This design was run with modified .lib files in place of the original ASAP7 PDK's. Gate delays, capacitances and power were changed (see the excerpt below), so these are not the results of the original ASAP7. The PDK's .lef, .gds and wire RC files are unchanged.

### src/rtl/id_ex_pipe_reg.sv
// ID/EX pipeline register: control word, operands and indices for EX.
// Optional bubble/flush counter enabled by defining IDEX_PERF_CNT_EN.
module id_ex_pipe_reg #(
  parameter int DATA_W = 32,
  parameter int REG_AW = 5,
  parameter int CNT_W  = 16
) (
  input  logic              clk_i,
  input  logic              rst_i,
  input  logic              stall_i,
  input  logic              bubble_i,
  input  logic              flush_i,
  input  logic              RegWrite_i,
  input  logic              MemtoReg_i,
  input  logic              MemRead_i,
  input  logic              MemWrite_i,
  input  logic              RegDst_i,
  input  logic [1:0]        ALUOp_i,
  input  logic              ALUSrc_i,
  input  logic [DATA_W-1:0] RS_data_i,
  input  logic [DATA_W-1:0] RT_data_i,
  input  logic [DATA_W-1:0] imm_i,
  input  logic [REG_AW-1:0] RS_addr_i,
  input  logic [REG_AW-1:0] RT_addr_i,
  input  logic [REG_AW-1:0] RD_addr_i,
  input  logic [5:0]        funct_i,
  output logic              RegWrite_o,
  output logic              MemtoReg_o,
  output logic              MemRead_o,
  output logic              MemWrite_o,
  output logic              RegDst_o,
  output logic [1:0]        ALUOp_o,
  output logic              ALUSrc_o,
  output logic [DATA_W-1:0] RS_data_o,
  output logic [DATA_W-1:0] RT_data_o,
  output logic [DATA_W-1:0] imm_o,
  output logic [REG_AW-1:0] RS_addr_o,
  output logic [REG_AW-1:0] RT_addr_o,
  output logic [REG_AW-1:0] RD_addr_o,
  output logic [5:0]        funct_o,
  output logic              valid_o,
  output logic [CNT_W-1:0]  bubble_cnt_o
);

  typedef struct packed {
    logic       reg_write;
    logic       mem_to_reg;
    logic       mem_read;
    logic       mem_write;
    logic       reg_dst;
    logic [1:0] alu_op;
    logic       alu_src;
  } ctrl_t;

  typedef struct packed {
    logic [DATA_W-1:0] rs_data;
    logic [DATA_W-1:0] rt_data;
    logic [DATA_W-1:0] imm;
    logic [REG_AW-1:0] rs_addr;
    logic [REG_AW-1:0] rt_addr;
    logic [REG_AW-1:0] rd_addr;
    logic [5:0]        funct;
  } data_t;

  ctrl_t ctrl_in;
  data_t data_in;
  ctrl_t ctrl_q, ctrl_d;
  data_t data_q, data_d;
  logic  valid_q, valid_d;

  assign ctrl_in = '{
    reg_write:  RegWrite_i,
    mem_to_reg: MemtoReg_i,
    mem_read:   MemRead_i,
    mem_write:  MemWrite_i,
    reg_dst:    RegDst_i,
    alu_op:     ALUOp_i,
    alu_src:    ALUSrc_i
  };

  assign data_in = '{
    rs_data: RS_data_i,
    rt_data: RT_data_i,
    imm:     imm_i,
    rs_addr: RS_addr_i,
    rt_addr: RT_addr_i,
    rd_addr: RD_addr_i,
    funct:   funct_i
  };

  // Stall outranks flush, flush outranks bubble.
  always_comb begin
    ctrl_d  = ctrl_q;
    data_d  = data_q;
    valid_d = valid_q;
    priority case (1'b1)
      stall_i: begin
      end
      flush_i: begin
        ctrl_d  = '0;
        data_d  = '0;
        valid_d = 1'b0;
      end
      bubble_i: begin
        ctrl_d  = '0;
        data_d  = data_in;
        valid_d = 1'b0;
      end
      default: begin
        ctrl_d  = ctrl_in;
        data_d  = data_in;
        valid_d = 1'b1;
      end
    endcase
  end

  always_ff @(posedge clk_i or negedge rst_i) begin
    if (!rst_i) begin
      ctrl_q  <= '0;
      data_q  <= '0;
      valid_q <= 1'b0;
    end else begin
      ctrl_q  <= ctrl_d;
      data_q  <= data_d;
      valid_q <= valid_d;
    end
  end

`ifdef IDEX_PERF_CNT_EN
  logic [CNT_W-1:0] cnt_q, cnt_d;

  // Saturating count of slots killed by flush or bubble.
  always_comb begin
    cnt_d = cnt_q;
    if (!stall_i && (flush_i || bubble_i) && (cnt_q != {CNT_W{1'b1}}))
      cnt_d = cnt_q + CNT_W'(1);
  end

  always_ff @(posedge clk_i or negedge rst_i) begin
    if (!rst_i)
      cnt_q <= '0;
    else
      cnt_q <= cnt_d;
  end

  assign bubble_cnt_o = cnt_q;
`else
  assign bubble_cnt_o = '0;
`endif

  assign RegWrite_o = ctrl_q.reg_write;
  assign MemtoReg_o = ctrl_q.mem_to_reg;
  assign MemRead_o  = ctrl_q.mem_read;
  assign MemWrite_o = ctrl_q.mem_write;
  assign RegDst_o   = ctrl_q.reg_dst;
  assign ALUOp_o    = ctrl_q.alu_op;
  assign ALUSrc_o   = ctrl_q.alu_src;
  assign RS_data_o  = data_q.rs_data;
  assign RT_data_o  = data_q.rt_data;
  assign imm_o      = data_q.imm;
  assign RS_addr_o  = data_q.rs_addr;
  assign RT_addr_o  = data_q.rt_addr;
  assign RD_addr_o  = data_q.rd_addr;
  assign funct_o    = data_q.funct;
  assign valid_o    = valid_q;

endmodule

### config.mk
export PLATFORM = asap7
export DESIGN_NAME = id_ex_pipe_reg
export DESIGN_NICKNAME = d
export VERILOG_FILES = /design/src/rtl/id_ex_pipe_reg.sv
export SDC_FILE = /design/constraint.sdc
export NUM_CORES = 1
export LEC_CHECK = 0
export ABC_AREA = 0
export BUFFER_PORTS_ARGS = -buffer_cell BUFx4_ASAP7_75t_R
export CAP_MARGIN = 30
export CORE_MARGIN = 0.75
export CORE_UTILIZATION = 40
export CORNER = TC
export DETAILED_ROUTE_END_ITERATION = 16
export PLACE_DENSITY = 0.77
export SYNTH_ARGS = -nofsm -noshare
export SYNTH_HDL_FRONTEND = slang
export SYNTH_SLANG_ARGS = --single-unit
export TC_NLDM_LIB_FILES = /design/modified/asap7sc7p5t_AO_RVT_TT_nldm_211120.lib /design/modified/asap7sc7p5t_INVBUF_RVT_TT_nldm_220122.lib /design/modified/asap7sc7p5t_OA_RVT_TT_nldm_211120.lib /design/modified/asap7sc7p5t_SIMPLE_RVT_TT_nldm_211120.lib /design/modified/asap7sc7p5t_SEQ_RVT_TT_nldm_220123.lib
### constraint.sdc
# times in ps, capacitances in fF
create_clock -name clk_i -period 190 [get_ports clk_i]
set_input_delay 19 -clock clk_i [delete_from_list [all_inputs] [get_ports clk_i]]
set_output_delay 19 -clock clk_i [all_outputs]
set_load 3 [all_outputs]
### asap7_excerpts/config.mk
# From asap7/config.mk (excerpt)
# A value set with ?= is a default, which the design's own settings replace.
export DONT_USE_CELLS          = *x1p*_ASAP7* *xp*_ASAP7*
export DONT_USE_CELLS          += SDF* ICG*
export PLACE_DENSITY ?= 0.60
export MIN_ROUTING_LAYER       ?= M2
export MIN_CLK_ROUTING_LAYER   ?= M4
export MAX_ROUTING_LAYER       ?= M7
### asap7_excerpts/tech.lef
# From asap7/lef/asap7_tech_1x_201209.lef (excerpt)
LAYER M1
  TYPE ROUTING ;
  DIRECTION VERTICAL ;
  PITCH 0.036 ;
  WIDTH 0.018 ;
END M1
LAYER M2
  TYPE ROUTING ;
  DIRECTION HORIZONTAL ;
  WIDTH 0.018 ;
  PITCH 0.045 0.036 ;
END M2
LAYER M3
  TYPE ROUTING ;
  DIRECTION VERTICAL ;
  PITCH 0.036 ;
  WIDTH 0.018 ;
END M3
LAYER M4
  TYPE ROUTING ;
  DIRECTION HORIZONTAL ;
  PITCH 0.048 ;
  WIDTH 0.024 ;
END M4
LAYER M5
  TYPE ROUTING ;
  DIRECTION VERTICAL ;
  PITCH 0.048 ;
  WIDTH 0.024 ;
END M5
LAYER M6
  TYPE ROUTING ;
  DIRECTION HORIZONTAL ;
  PITCH 0.064 ;
  WIDTH 0.032 ;
END M6
LAYER M7
  TYPE ROUTING ;
  DIRECTION VERTICAL ;
  PITCH 0.064 ;
  WIDTH 0.032 ;
  TYPE ROUTING ;
  DIRECTION VERTICAL ;
END M7
# From asap7/lef/asap7sc7p5t_28_R_1x_220121a.lef (excerpt)
SITE asap7sc7p5t
  CLASS CORE ;
  SIZE 0.054 BY 0.270 ;
END asap7sc7p5t
### asap7_excerpts/setRC.tcl
# From asap7/setRC.tcl (excerpt)
# kohm/um and fF/um, for estimates until the routed wires are extracted.
set_layer_rc -layer M2 -resistance 4.62311E-02 -capacitance 1.84542E-01
set_layer_rc -layer M3 -resistance 3.63251E-02 -capacitance 1.53955E-01
set_layer_rc -layer M4 -resistance 2.03083E-02 -capacitance 1.89434E-01
set_layer_rc -layer M5 -resistance 1.93005E-02 -capacitance 1.71593E-01
set_layer_rc -layer M6 -resistance 1.18619E-02 -capacitance 1.76146E-01
set_layer_rc -layer M7 -resistance 1.25311E-02 -capacitance 1.47030E-01
set_wire_rc -signal -resistance 3.23151E-02 -capacitance 1.73323E-01
set_wire_rc -clock -resistance 5.13971E-02 -capacitance 1.44549E-01
### asap7_excerpts/modified/cells.lib
/* Modified .lib (not the original ASAP7 values) */
/* An excerpt, not the whole library; the values are the modified ones that the flow read. Cells:
   for some kinds of gate, the type with the most instances after synthesis. Some cells of the worst
   setup path after layout are included. Delay tables are given for some arcs of that path, cut to
   the rows and columns near its slews and loads. Further tables are examples, with their first few
   index points only. All files have the units and conditions of the first. Everything else is left
   out. */
/* /design/modified/asap7sc7p5t_AO_RVT_TT_nldm_211120.lib (modified) */
library (asap7sc7p5t_AO_RVT_TT_nldm_211120) {
  delay_model : table_lookup;
  capacitive_load_unit (1,ff);
  leakage_power_unit : "1pW";
  time_unit : "1ps";
  voltage_unit : "1V";
  nom_voltage : 0.7;
  lu_table_template (delay_template_7x7_x1) {
    variable_1 : input_net_transition;
    variable_2 : total_output_net_capacitance;
  }
  power_lut_template (power_template_7x7_x1) {
    variable_1 : input_transition_time;
    variable_2 : total_output_net_capacitance;
  }
  cell (AO21x1_ASAP7_75t_R) {
    area : 0.08748;
    leakage_power () {
      value : 145.6;
    }
    pin (Y) {
      direction : output;
      function : "(A1 * A2) + (B)";
      timing () {
        related_pin : "A1";
        timing_sense : positive_unate;
        timing_type : combinational;
        cell_rise (delay_template_7x7_x1) {
          index_1 ("5, 10, 20");
          index_2 ("0.72, 1.44");
          values ( \
            "22.2136, 26.5736", \
            "23.6896, 28.0475", \
            "26.4009, 30.7634" \
          );
        }
      }
      internal_power () {
        related_pin : "B";
        when : "(!A1 * !A2)";
        rise_power (power_template_7x7_x1) {
          index_1 ("5, 10");
          index_2 ("0.72, 1.44, 2.88");
          values ( \
            "0.136447, 0.14192, 0.146401", \
            "0.130831, 0.135995, 0.14064" \
          );
        }
      }
    }
    pin (A1) {
      direction : input;
      capacitance : 0.494862;
      rise_capacitance : 0.494862;
      fall_capacitance : 0.487256;
    }
    pin (A2) {
      direction : input;
      capacitance : 0.507318;
      rise_capacitance : 0.507318;
      fall_capacitance : 0.506953;
    }
    pin (B) {
      direction : input;
      capacitance : 0.507956;
      rise_capacitance : 0.502414;
      fall_capacitance : 0.507956;
    }
  }
}
/* /design/modified/asap7sc7p5t_INVBUF_RVT_TT_nldm_220122.lib (modified) */
library (asap7sc7p5t_INVBUF_RVT_TT_nldm_211120) {
  lu_table_template (delay_template_7x7_x1) {
    variable_1 : input_net_transition;
    variable_2 : total_output_net_capacitance;
  }
  cell (BUFx2_ASAP7_75t_R) {
    area : 0.0729;
    leakage_power () {
      value : 155.526;
    }
    pin (Y) {
      direction : output;
      function : "A";
    }
    pin (A) {
      direction : input;
      capacitance : 0.625106;
      rise_capacitance : 0.625106;
      fall_capacitance : 0.625049;
    }
  }
  cell (BUFx6f_ASAP7_75t_R) {
    area : 0.1458;
    pin (Y) {
      direction : output;
      function : "A";
      timing () {
        related_pin : "A";
        timing_sense : positive_unate;
        timing_type : combinational;
        cell_rise (delay_template_7x7_x1) {
          index_1 ("20, 40, 80");
          index_2 ("2.88, 5.76, 11.52");
          values ( \
            "28.4047, 31.8704, 37.9773", \
            "35.5828, 39.1546, 45.3286", \
            "45.3705, 49.1099, 55.3913" \
          );
        }
      }
    }
    pin (A) {
      direction : input;
      capacitance : 1.40736;
      rise_capacitance : 1.40598;
      fall_capacitance : 1.40736;
    }
  }
  cell (INVx1_ASAP7_75t_R) {
    area : 0.04374;
    leakage_power () {
      value : 44.5082;
    }
    pin (Y) {
      direction : output;
      function : "!A";
    }
    pin (A) {
      direction : input;
      capacitance : 0.588932;
      rise_capacitance : 0.588932;
      fall_capacitance : 0.588665;
    }
  }
  cell (INVx2_ASAP7_75t_R) {
    area : 0.05832;
    pin (Y) {
      direction : output;
      function : "!A";
      timing () {
        related_pin : "A";
        timing_sense : negative_unate;
        timing_type : combinational;
        cell_rise (delay_template_7x7_x1) {
          index_1 ("20, 40");
          index_2 ("1.44, 2.88");
          values ( \
            "12.9527, 17.3385", \
            "17.3966, 23.4977" \
          );
        }
      }
    }
    pin (A) {
      direction : input;
      capacitance : 1.13317;
      rise_capacitance : 1.13317;
      fall_capacitance : 1.13203;
    }
  }
}
/* /design/modified/asap7sc7p5t_SIMPLE_RVT_TT_nldm_211120.lib (modified) */
library (asap7sc7p5t_SIMPLE_RVT_TT_nldm_211120) {
  lu_table_template (delay_template_7x7_x1) {
    variable_1 : input_net_transition;
    variable_2 : total_output_net_capacitance;
  }
  power_lut_template (power_template_7x7_x1) {
    variable_1 : input_transition_time;
    variable_2 : total_output_net_capacitance;
  }
  cell (AND3x1_ASAP7_75t_R) {
    area : 0.08748;
    leakage_power () {
      value : 61.4636;
    }
    pin (Y) {
      direction : output;
      function : "(A * B * C)";
      timing () {
        related_pin : "A";
        timing_sense : positive_unate;
        timing_type : combinational;
        cell_rise (delay_template_7x7_x1) {
          index_1 ("5, 10, 20");
          index_2 ("0.72, 1.44");
          values ( \
            "19.0558, 22.3465", \
            "20.1831, 23.515", \
            "22.6766, 25.9127" \
          );
        }
      }
      internal_power () {
        related_pin : "C";
        rise_power (power_template_7x7_x1) {
          index_1 ("5, 10");
          index_2 ("0.72, 1.44, 2.88");
          values ( \
            "0.0846118, 0.0883027, 0.0922698", \
            "0.0818294, 0.0853512, 0.089342" \
          );
        }
      }
    }
    pin (A) {
      direction : input;
      capacitance : 0.654628;
      rise_capacitance : 0.653903;
      fall_capacitance : 0.654628;
    }
    pin (B) {
      direction : input;
      capacitance : 0.613847;
      rise_capacitance : 0.613847;
      fall_capacitance : 0.600622;
    }
    pin (C) {
      direction : input;
      capacitance : 0.613042;
      rise_capacitance : 0.613042;
      fall_capacitance : 0.598597;
    }
  }
  cell (NOR2x1_ASAP7_75t_R) {
    area : 0.08748;
    leakage_power () {
      value : 54.1614;
    }
    pin (Y) {
      direction : output;
      function : "(!A * !B)";
      timing () {
        related_pin : "A";
        timing_sense : negative_unate;
        timing_type : combinational;
        cell_rise (delay_template_7x7_x1) {
          index_1 ("5, 10");
          index_2 ("0.72, 1.44, 2.88");
          values ( \
            "11.6802, 15.211, 22.1669", \
            "13.5724, 17.1312, 24.1233" \
          );
        }
      }
    }
    pin (A) {
      direction : input;
      capacitance : 1.22166;
      rise_capacitance : 1.17577;
      fall_capacitance : 1.22166;
    }
    pin (B) {
      direction : input;
      capacitance : 1.24096;
      rise_capacitance : 1.24096;
      fall_capacitance : 1.23795;
    }
  }
  cell (TIEHIx1_ASAP7_75t_R) {
    area : 0.04374;
    leakage_power () {
      value : 1.12235;
    }
    pin (H) {
      direction : output;
      function : "1";
    }
  }
}
/* /design/modified/asap7sc7p5t_SEQ_RVT_TT_nldm_220123.lib (modified) */
library (asap7sc7p5t_SEQ_RVT_TT_nldm_220123) {
  lu_table_template (delay_template_7x7) {
    variable_1 : input_net_transition;
    variable_2 : total_output_net_capacitance;
  }
  power_lut_template (passive_power_template_7x1) {
    variable_1 : input_transition_time;
  }
  cell (DFFASRHQNx1_ASAP7_75t_R) {
    area : 0.37908;
    leakage_power () {
      value : 170.247;
    }
    pin (QN) {
      direction : output;
      function : "IQN";
      timing () {
        related_pin : "CLK";
        timing_sense : non_unate;
        timing_type : rising_edge;
        cell_fall (delay_template_7x7) {
          index_1 ("20, 40");
          index_2 ("1.44, 2.88, 5.76");
          values ( \
            "54.9987, 62.9064, 74.5918", \
            "59.9273, 67.8373, 79.5262" \
          );
        }
      }
    }
    pin (CLK) {
      direction : input;
      capacitance : 0.481415;
      rise_capacitance : 0.481415;
      fall_capacitance : 0.47954;
      internal_power () {
        when : "(!D * !RESETN * !SETN * !QN)";
        rise_power (passive_power_template_7x1) {
          index_1 ("5, 10");
          values ( \
            "0.37649, 0.372392" \
          );
        }
      }
    }
    pin (D) {
      direction : input;
      capacitance : 0.584146;
      rise_capacitance : 0.584146;
      fall_capacitance : 0.581105;
    }
    pin (RESETN) {
      direction : input;
      capacitance : 0.769382;
      rise_capacitance : 0.769382;
      fall_capacitance : 0.766817;
    }
    pin (SETN) {
      direction : input;
      capacitance : 1.12263;
      rise_capacitance : 1.12033;
      fall_capacitance : 1.12263;
    }
    ff (IQN,IQNN) {
      clear : "!SETN";
      clocked_on : "CLK";
      next_state : "!D";
      preset : "!RESETN";
    }
  }
}
(results with the modified .lib)
### Use of the excerpt's cells after synthesis

Instances and area:

| library cell | count | area of all instances (µm²) |
|---|---|---|
| DFFASRHQNx1 | 126 | 47.764 |
| INVx1 | 126 | 5.511 |
| AND3x1 | 125 | 10.935 |
| AO21x1 | 87 | 7.611 |
| BUFx2 | 40 | 2.916 |
| BUFx6f | 1 | 0.146 |
| NOR2x1 | 1 | 0.087 |
| TIEHIx1 | 1 | 0.044 |
| types not in the excerpt (7) | 57 | 6.430 |
| all cells | 564 | 81.444 |

### Slew, load and delay along the final worst setup path

With extracted wires. A load is pins plus wire; the timer also models wire resistance, so a delay can differ from the table's value at that load.

| launch | value |
|---|---|
| kind | reg2out |
| clock arrival at the launching flip-flop | 132.6 ps |

Arc by arc:

| library cell | timing arc | edge in and out | wire delay to the input (ps) | input transition (ps) | load capacitance (fF) | cell delay (ps) |
|---|---|---|---|---|---|---|
| DFFASRHQNx1 | CLK->QN | rise->fall | 0.0 | 23.4 | 2.28 | 60.2 |
| INVx2 | A->Y | fall->rise | 0.5 | 30.3 | 2.42 | 18.7 |
| BUFx6f | A->Y | rise->rise | 0.2 | 21.7 | 3.36 | 29.5 |

| end of the path | value |
|---|---|
| data arrival time | 242.1 ps |
| required time | 171.0 ps |
| setup slack | -71.1 ps |

(results with the modified .lib)
==> results by stage <==
Finish:
- The final layout contains between 1000 and 1500 nets.
- The share of layout cells above drive strength 1 is 0.6462.
- The filler cells instantiated in the layout total 703.
- The area growth from synthesis to layout is 93.18%.
- The diode insertion count for antenna repair is 0.
- Summing all non-filler instances in the final layout gives an area of 157.3 sq um.

Yosys:
- The top cell type by total area after synthesis is DFFASRHQNx1_ASAP7_75t_R.
- The per-instance average area after synthesis is 0.1444 sq um.
- After technology mapping, the gate count stands at 564.
- The distinct cell type count after synthesis is 15.
- The combined area of all synthesized cells is 81.44 sq um.
- The count of synthesis-stage warnings from yosys is 1.
- Ranked by total cell area, the synthesized netlist is headed by DFFASRHQNx1_ASAP7_75t_R 59%, AND3x1_ASAP7_75t_R 13%, AO21x1_ASAP7_75t_R 9.3%.
- Of the post-synthesis cell area, the dominant cell type holds 0.5865.
- The register bit count reported by yosys is 126.
- The post-synthesis sequential area ratio is 0.5865.

Worst setup path:
- STA puts the critical path data arrival time at 242 ps.
- In this run the register-to-register setup slack is 20 ps.
- The endpoint type of the worst setup path is an output pin.
- In this run the worst setup path begins at RD_addr_o[1].
- The maximum fanout encountered on the critical timing path is 2.
- The biggest cell delay along the critical path is 60 ps.
- The end point of the critical path is RD_addr_o[1].
- The worst setup path is launched from a flip-flop.
- The endpoint identified for the worst register-to-register timing path is RS_data_o[9].
- STA puts the critical path data required time at between 150 and 200 ps.
- Traced cell by cell, the critical path runs through INVx2, BUFx6f.
- The depth of the most critical reg-to-reg path is 4.
- The category of the critical setup timing path is flip-flop to output pin.
- The slowest stage cell on the critical path is DFFASRHQNx1_ASAP7_75t_R.
- The startpoint of the lowest-slack register-to-register path is RS_data_o[9].

Clock network:
- Clock tree synthesis inserted a total of 17 buffers.
- The longest clock path from root to sink contains 2 buffers.
- The library cell used as clock root buffer is BUFx4_ASAP7_75t_R.
- After clock tree synthesis, the clock-pin slew on the worst setup and hold paths is approximately 23 ps.
- The CTS sink count is 126.
- The clock latency reported for the late side of the worst-skew pair is 131 ps.
- The H-tree depth is 4.
- The clock tree from TritonCTS is done.

Floorplan:
- The horizontal die dimension is 15.77 um.
- The starting utilization of the core area is 0.4069.
- In this run the count of I/O pins placed on the die edge is between 200 and 300.
- The die footprint is 248.7 sq um.
- In this run the core area contains 52 standard-cell rows.
- From bottom edge to top edge, the die measures around 16 um.
- The area of the placeable core is 200.2 sq um.

GRT:
- The total global routing track utilization is 0.1222.
- The first global-routing pass estimated approximately 3800 um of wire.
- Global routing finished with a remaining overflow of 0.
- Entering global routing, the biggest net connects 67 pins.
- The via count of the first global-routing pass is 7496.

Timing:
- The count of final hold-check violations is 0.
- Measured against its own limit, the worst slew margin works out to 0.3970.
- Based on the critical path, the design can be clocked at up to approximately 3.8 GHz.
- The post-route clock skew is 0 ps.
- The count of final setup violators is 127.
- Setup repair after global routing could not meet its margin everywhere.
- The worst path in the final design needs a cycle of between 200 and 300 ps, including I/O delays and setup.
- The total negative setup slack is -7810 ps.
- Once routing completed, OpenROAD measured the worst setup slack at -71.10 ps.
- The fraction of the cycle the final worst path needs is 1.374.
- For the pin with the worst max-slew slack, the measured transition is just under 200 ps.
- The number of pins with negative max-slew slack in the final report is 0.

Placement:
- The placement-stage worst setup slack is -24.58 ps.
- Summing all placed instances gives a cell area of 115.0 sq um.
- The number of port buffers is 255.
- The placer congestion estimate is 0.5376.
- Summed over all nets, the half-perimeter wirelength after detailed placement is 1517 um.

Route:
- The total detailed-routing wirelength is 2977 um.
- In this run the remaining antenna-violating nets after routing total 0.
- The number of design-rule violations left by the first detailed-router iteration is 161.
- In the routed design, unresolved DRC markers number 0.
- Dividing the detail-routed wire length by the instance count gives 2.027 um.
- The length of the first detailed-routing pass in iterations is 4.
- The total vias in the final route is roughly 9000.
- Using the TritonRoute via totals, the vias-per-cell ratio works out to 6.002.

Run status:
- The flow ran to the end, but the final reports show violations.
- The checks that failed: negative setup slack.

Power and ir drop:
- The static leakage power is 148.6 nW.
- Across the VDD grid, the largest voltage drop is between 8 and 9 mV.
- For this design the ratio of total power to cell area is approximately 20000 nW/um^2.

Min path:
- The worst hold-check path type is input pin to flip-flop.

Job:
- Across the run, the number of max-cap violations was 0.
-- where the power goes --
| group | internal [mW] | leakage (nW) | switching (mW) |
|---|---|---|---|
| logic | 0.620 | 128 | 0.313 |
| registers | 0.863 | 11.8 | 0.0326 |
| clock network | 0.933 | 8.89 | 0.343 |
-- critical path, delay by kind of cell (launching register included) --
family   cells  cell delay [ps]
buf+inv      2               48
flops        1               60
-- synthesized netlist by cell type --
cell type,count
INVx1_ASAP7_75t_R,126
TIEHIx1_ASAP7_75t_R,1
BUFx2_ASAP7_75t_R,40
AO21x1_ASAP7_75t_R,87
BUFx3_ASAP7_75t_R,9
AO21x2_ASAP7_75t_R,39
BUFx6f_ASAP7_75t_R,1
TIELOx1_ASAP7_75t_R,1
AND2x2_ASAP7_75t_R,1
AND3x1_ASAP7_75t_R,125
NOR2x1_ASAP7_75t_R,1
BUFx12f_ASAP7_75t_R,5
DFFASRHQNx1_ASAP7_75t_R,126
INVx3_ASAP7_75t_R,1
INVx8_ASAP7_75t_R,1
-- metrics by stage --
step	instances	power (mW)	hold WS, ps	utilization
2_1_floorplan	704	1.196	0.5884	-
3_3_place_gp	1035	1.509	47.50	0.5746
3_5_place_dp	1035	1.513	47.33	0.5746
4_1_cts	1286	2.990	-60.65	0.7186
5_1_grt	1469	3.163	2.164	0.7861
6_report	1469	3.105	7.715	0.7861
-- area by class of cell --
cell class                      instances  area, sq um  area share
Sequential cell                       126        47.76      0.3036
Multi-Input combinational cell        253        22.70      0.1443
Tap cell                              104        3.033     0.01928
Inverter                              128        7.567     0.04810
Tie cell                              142        6.211     0.03948
Clock buffer                           25        4.943     0.03142
Timing Repair Buffer                  684        64.57      0.4104
Clock inverter                          7       0.5395    0.003429
-- state kept, by name (all words and copies together) (netlist names) --
signal	count
RegDst_o	1
RS_addr_o	5
valid_o	1
RegWrite_o	1
RD_addr_o	5
RT_data_o	32
MemtoReg_o	1
funct_o	6
MemRead_o	1
RS_data_o	32
RT_addr_o	5
imm_o	32
MemWrite_o	1
ALUOp_o	2
ALUSrc_o	1
-- cell usage in the layout (no fill, tap or decap), types with 2 or more instances in the layout --
cell / instances
BUFx6f_ASAP7_75t_R: 140
BUFx4_ASAP7_75t_R: 129
INVx4_ASAP7_75t_R: 4
TIELOx1_ASAP7_75t_R: 16
INVx2_ASAP7_75t_R: 126
BUFx2_ASAP7_75t_R: 389
INVx1_ASAP7_75t_R: 2
BUFx3_ASAP7_75t_R: 25
TIEHIx1_ASAP7_75t_R: 126
AO21x1_ASAP7_75t_R: 87
BUFx8_ASAP7_75t_R: 2
AND3x1_ASAP7_75t_R: 125
DFFASRHQNx1_ASAP7_75t_R: 126
BUFx10_ASAP7_75t_R: 22
AO21x2_ASAP7_75t_R: 39
-- cell families after synthesis --
kind of cell	count (synthesis)	share of synthesized area
AOI/OAI and AO/OA	126	0.1423
buffers and inverters	183	0.1337
DFF	126	0.5865
other	2	0.001074
and+or+nand+nor	127	0.1364
-- per-layer routing --
metal / wire (um) / global-route usage / up-vias
M6: 0 / 0 / 0
M2: 854 / 0.2554 / 4634
M5: 85 / 0.03039 / 0
M7: 0 / 0 / -
M1: - / - / 3203
M3: 1585 / 0.2478 / 851
M4: 452 / 0.06721 / 129
-- worst min path at each step --
stage / startpoint / end / slack, ps / cells after the start
finish: flush_i / valid_o / 8 / 4
floorplan: rst_i / ALUOp_o[0] / 0.6 / 0
global placement: rst_i / RS_data_o[23] / 47 / 1
detailed placement: rst_i / RS_data_o[26] / 47 / 1
global route: flush_i / valid_o / 2 / 4
CTS: imm_i[16] / imm_o[16] / -61 / 3
-- what timing repair did --
| item | in CTS | in global routing |
|---|---|---|
| resized for setup | 378 | 0 |
| cloned | 0 | 0 |
| setup buffers | 2 | 11 |
| hold endpoints to repair | 252 | 58 |
| hold buffers | 217 | 172 |
| setup endpoints to repair | 126 | 126 |
Power figures use the tool's default switching activity.
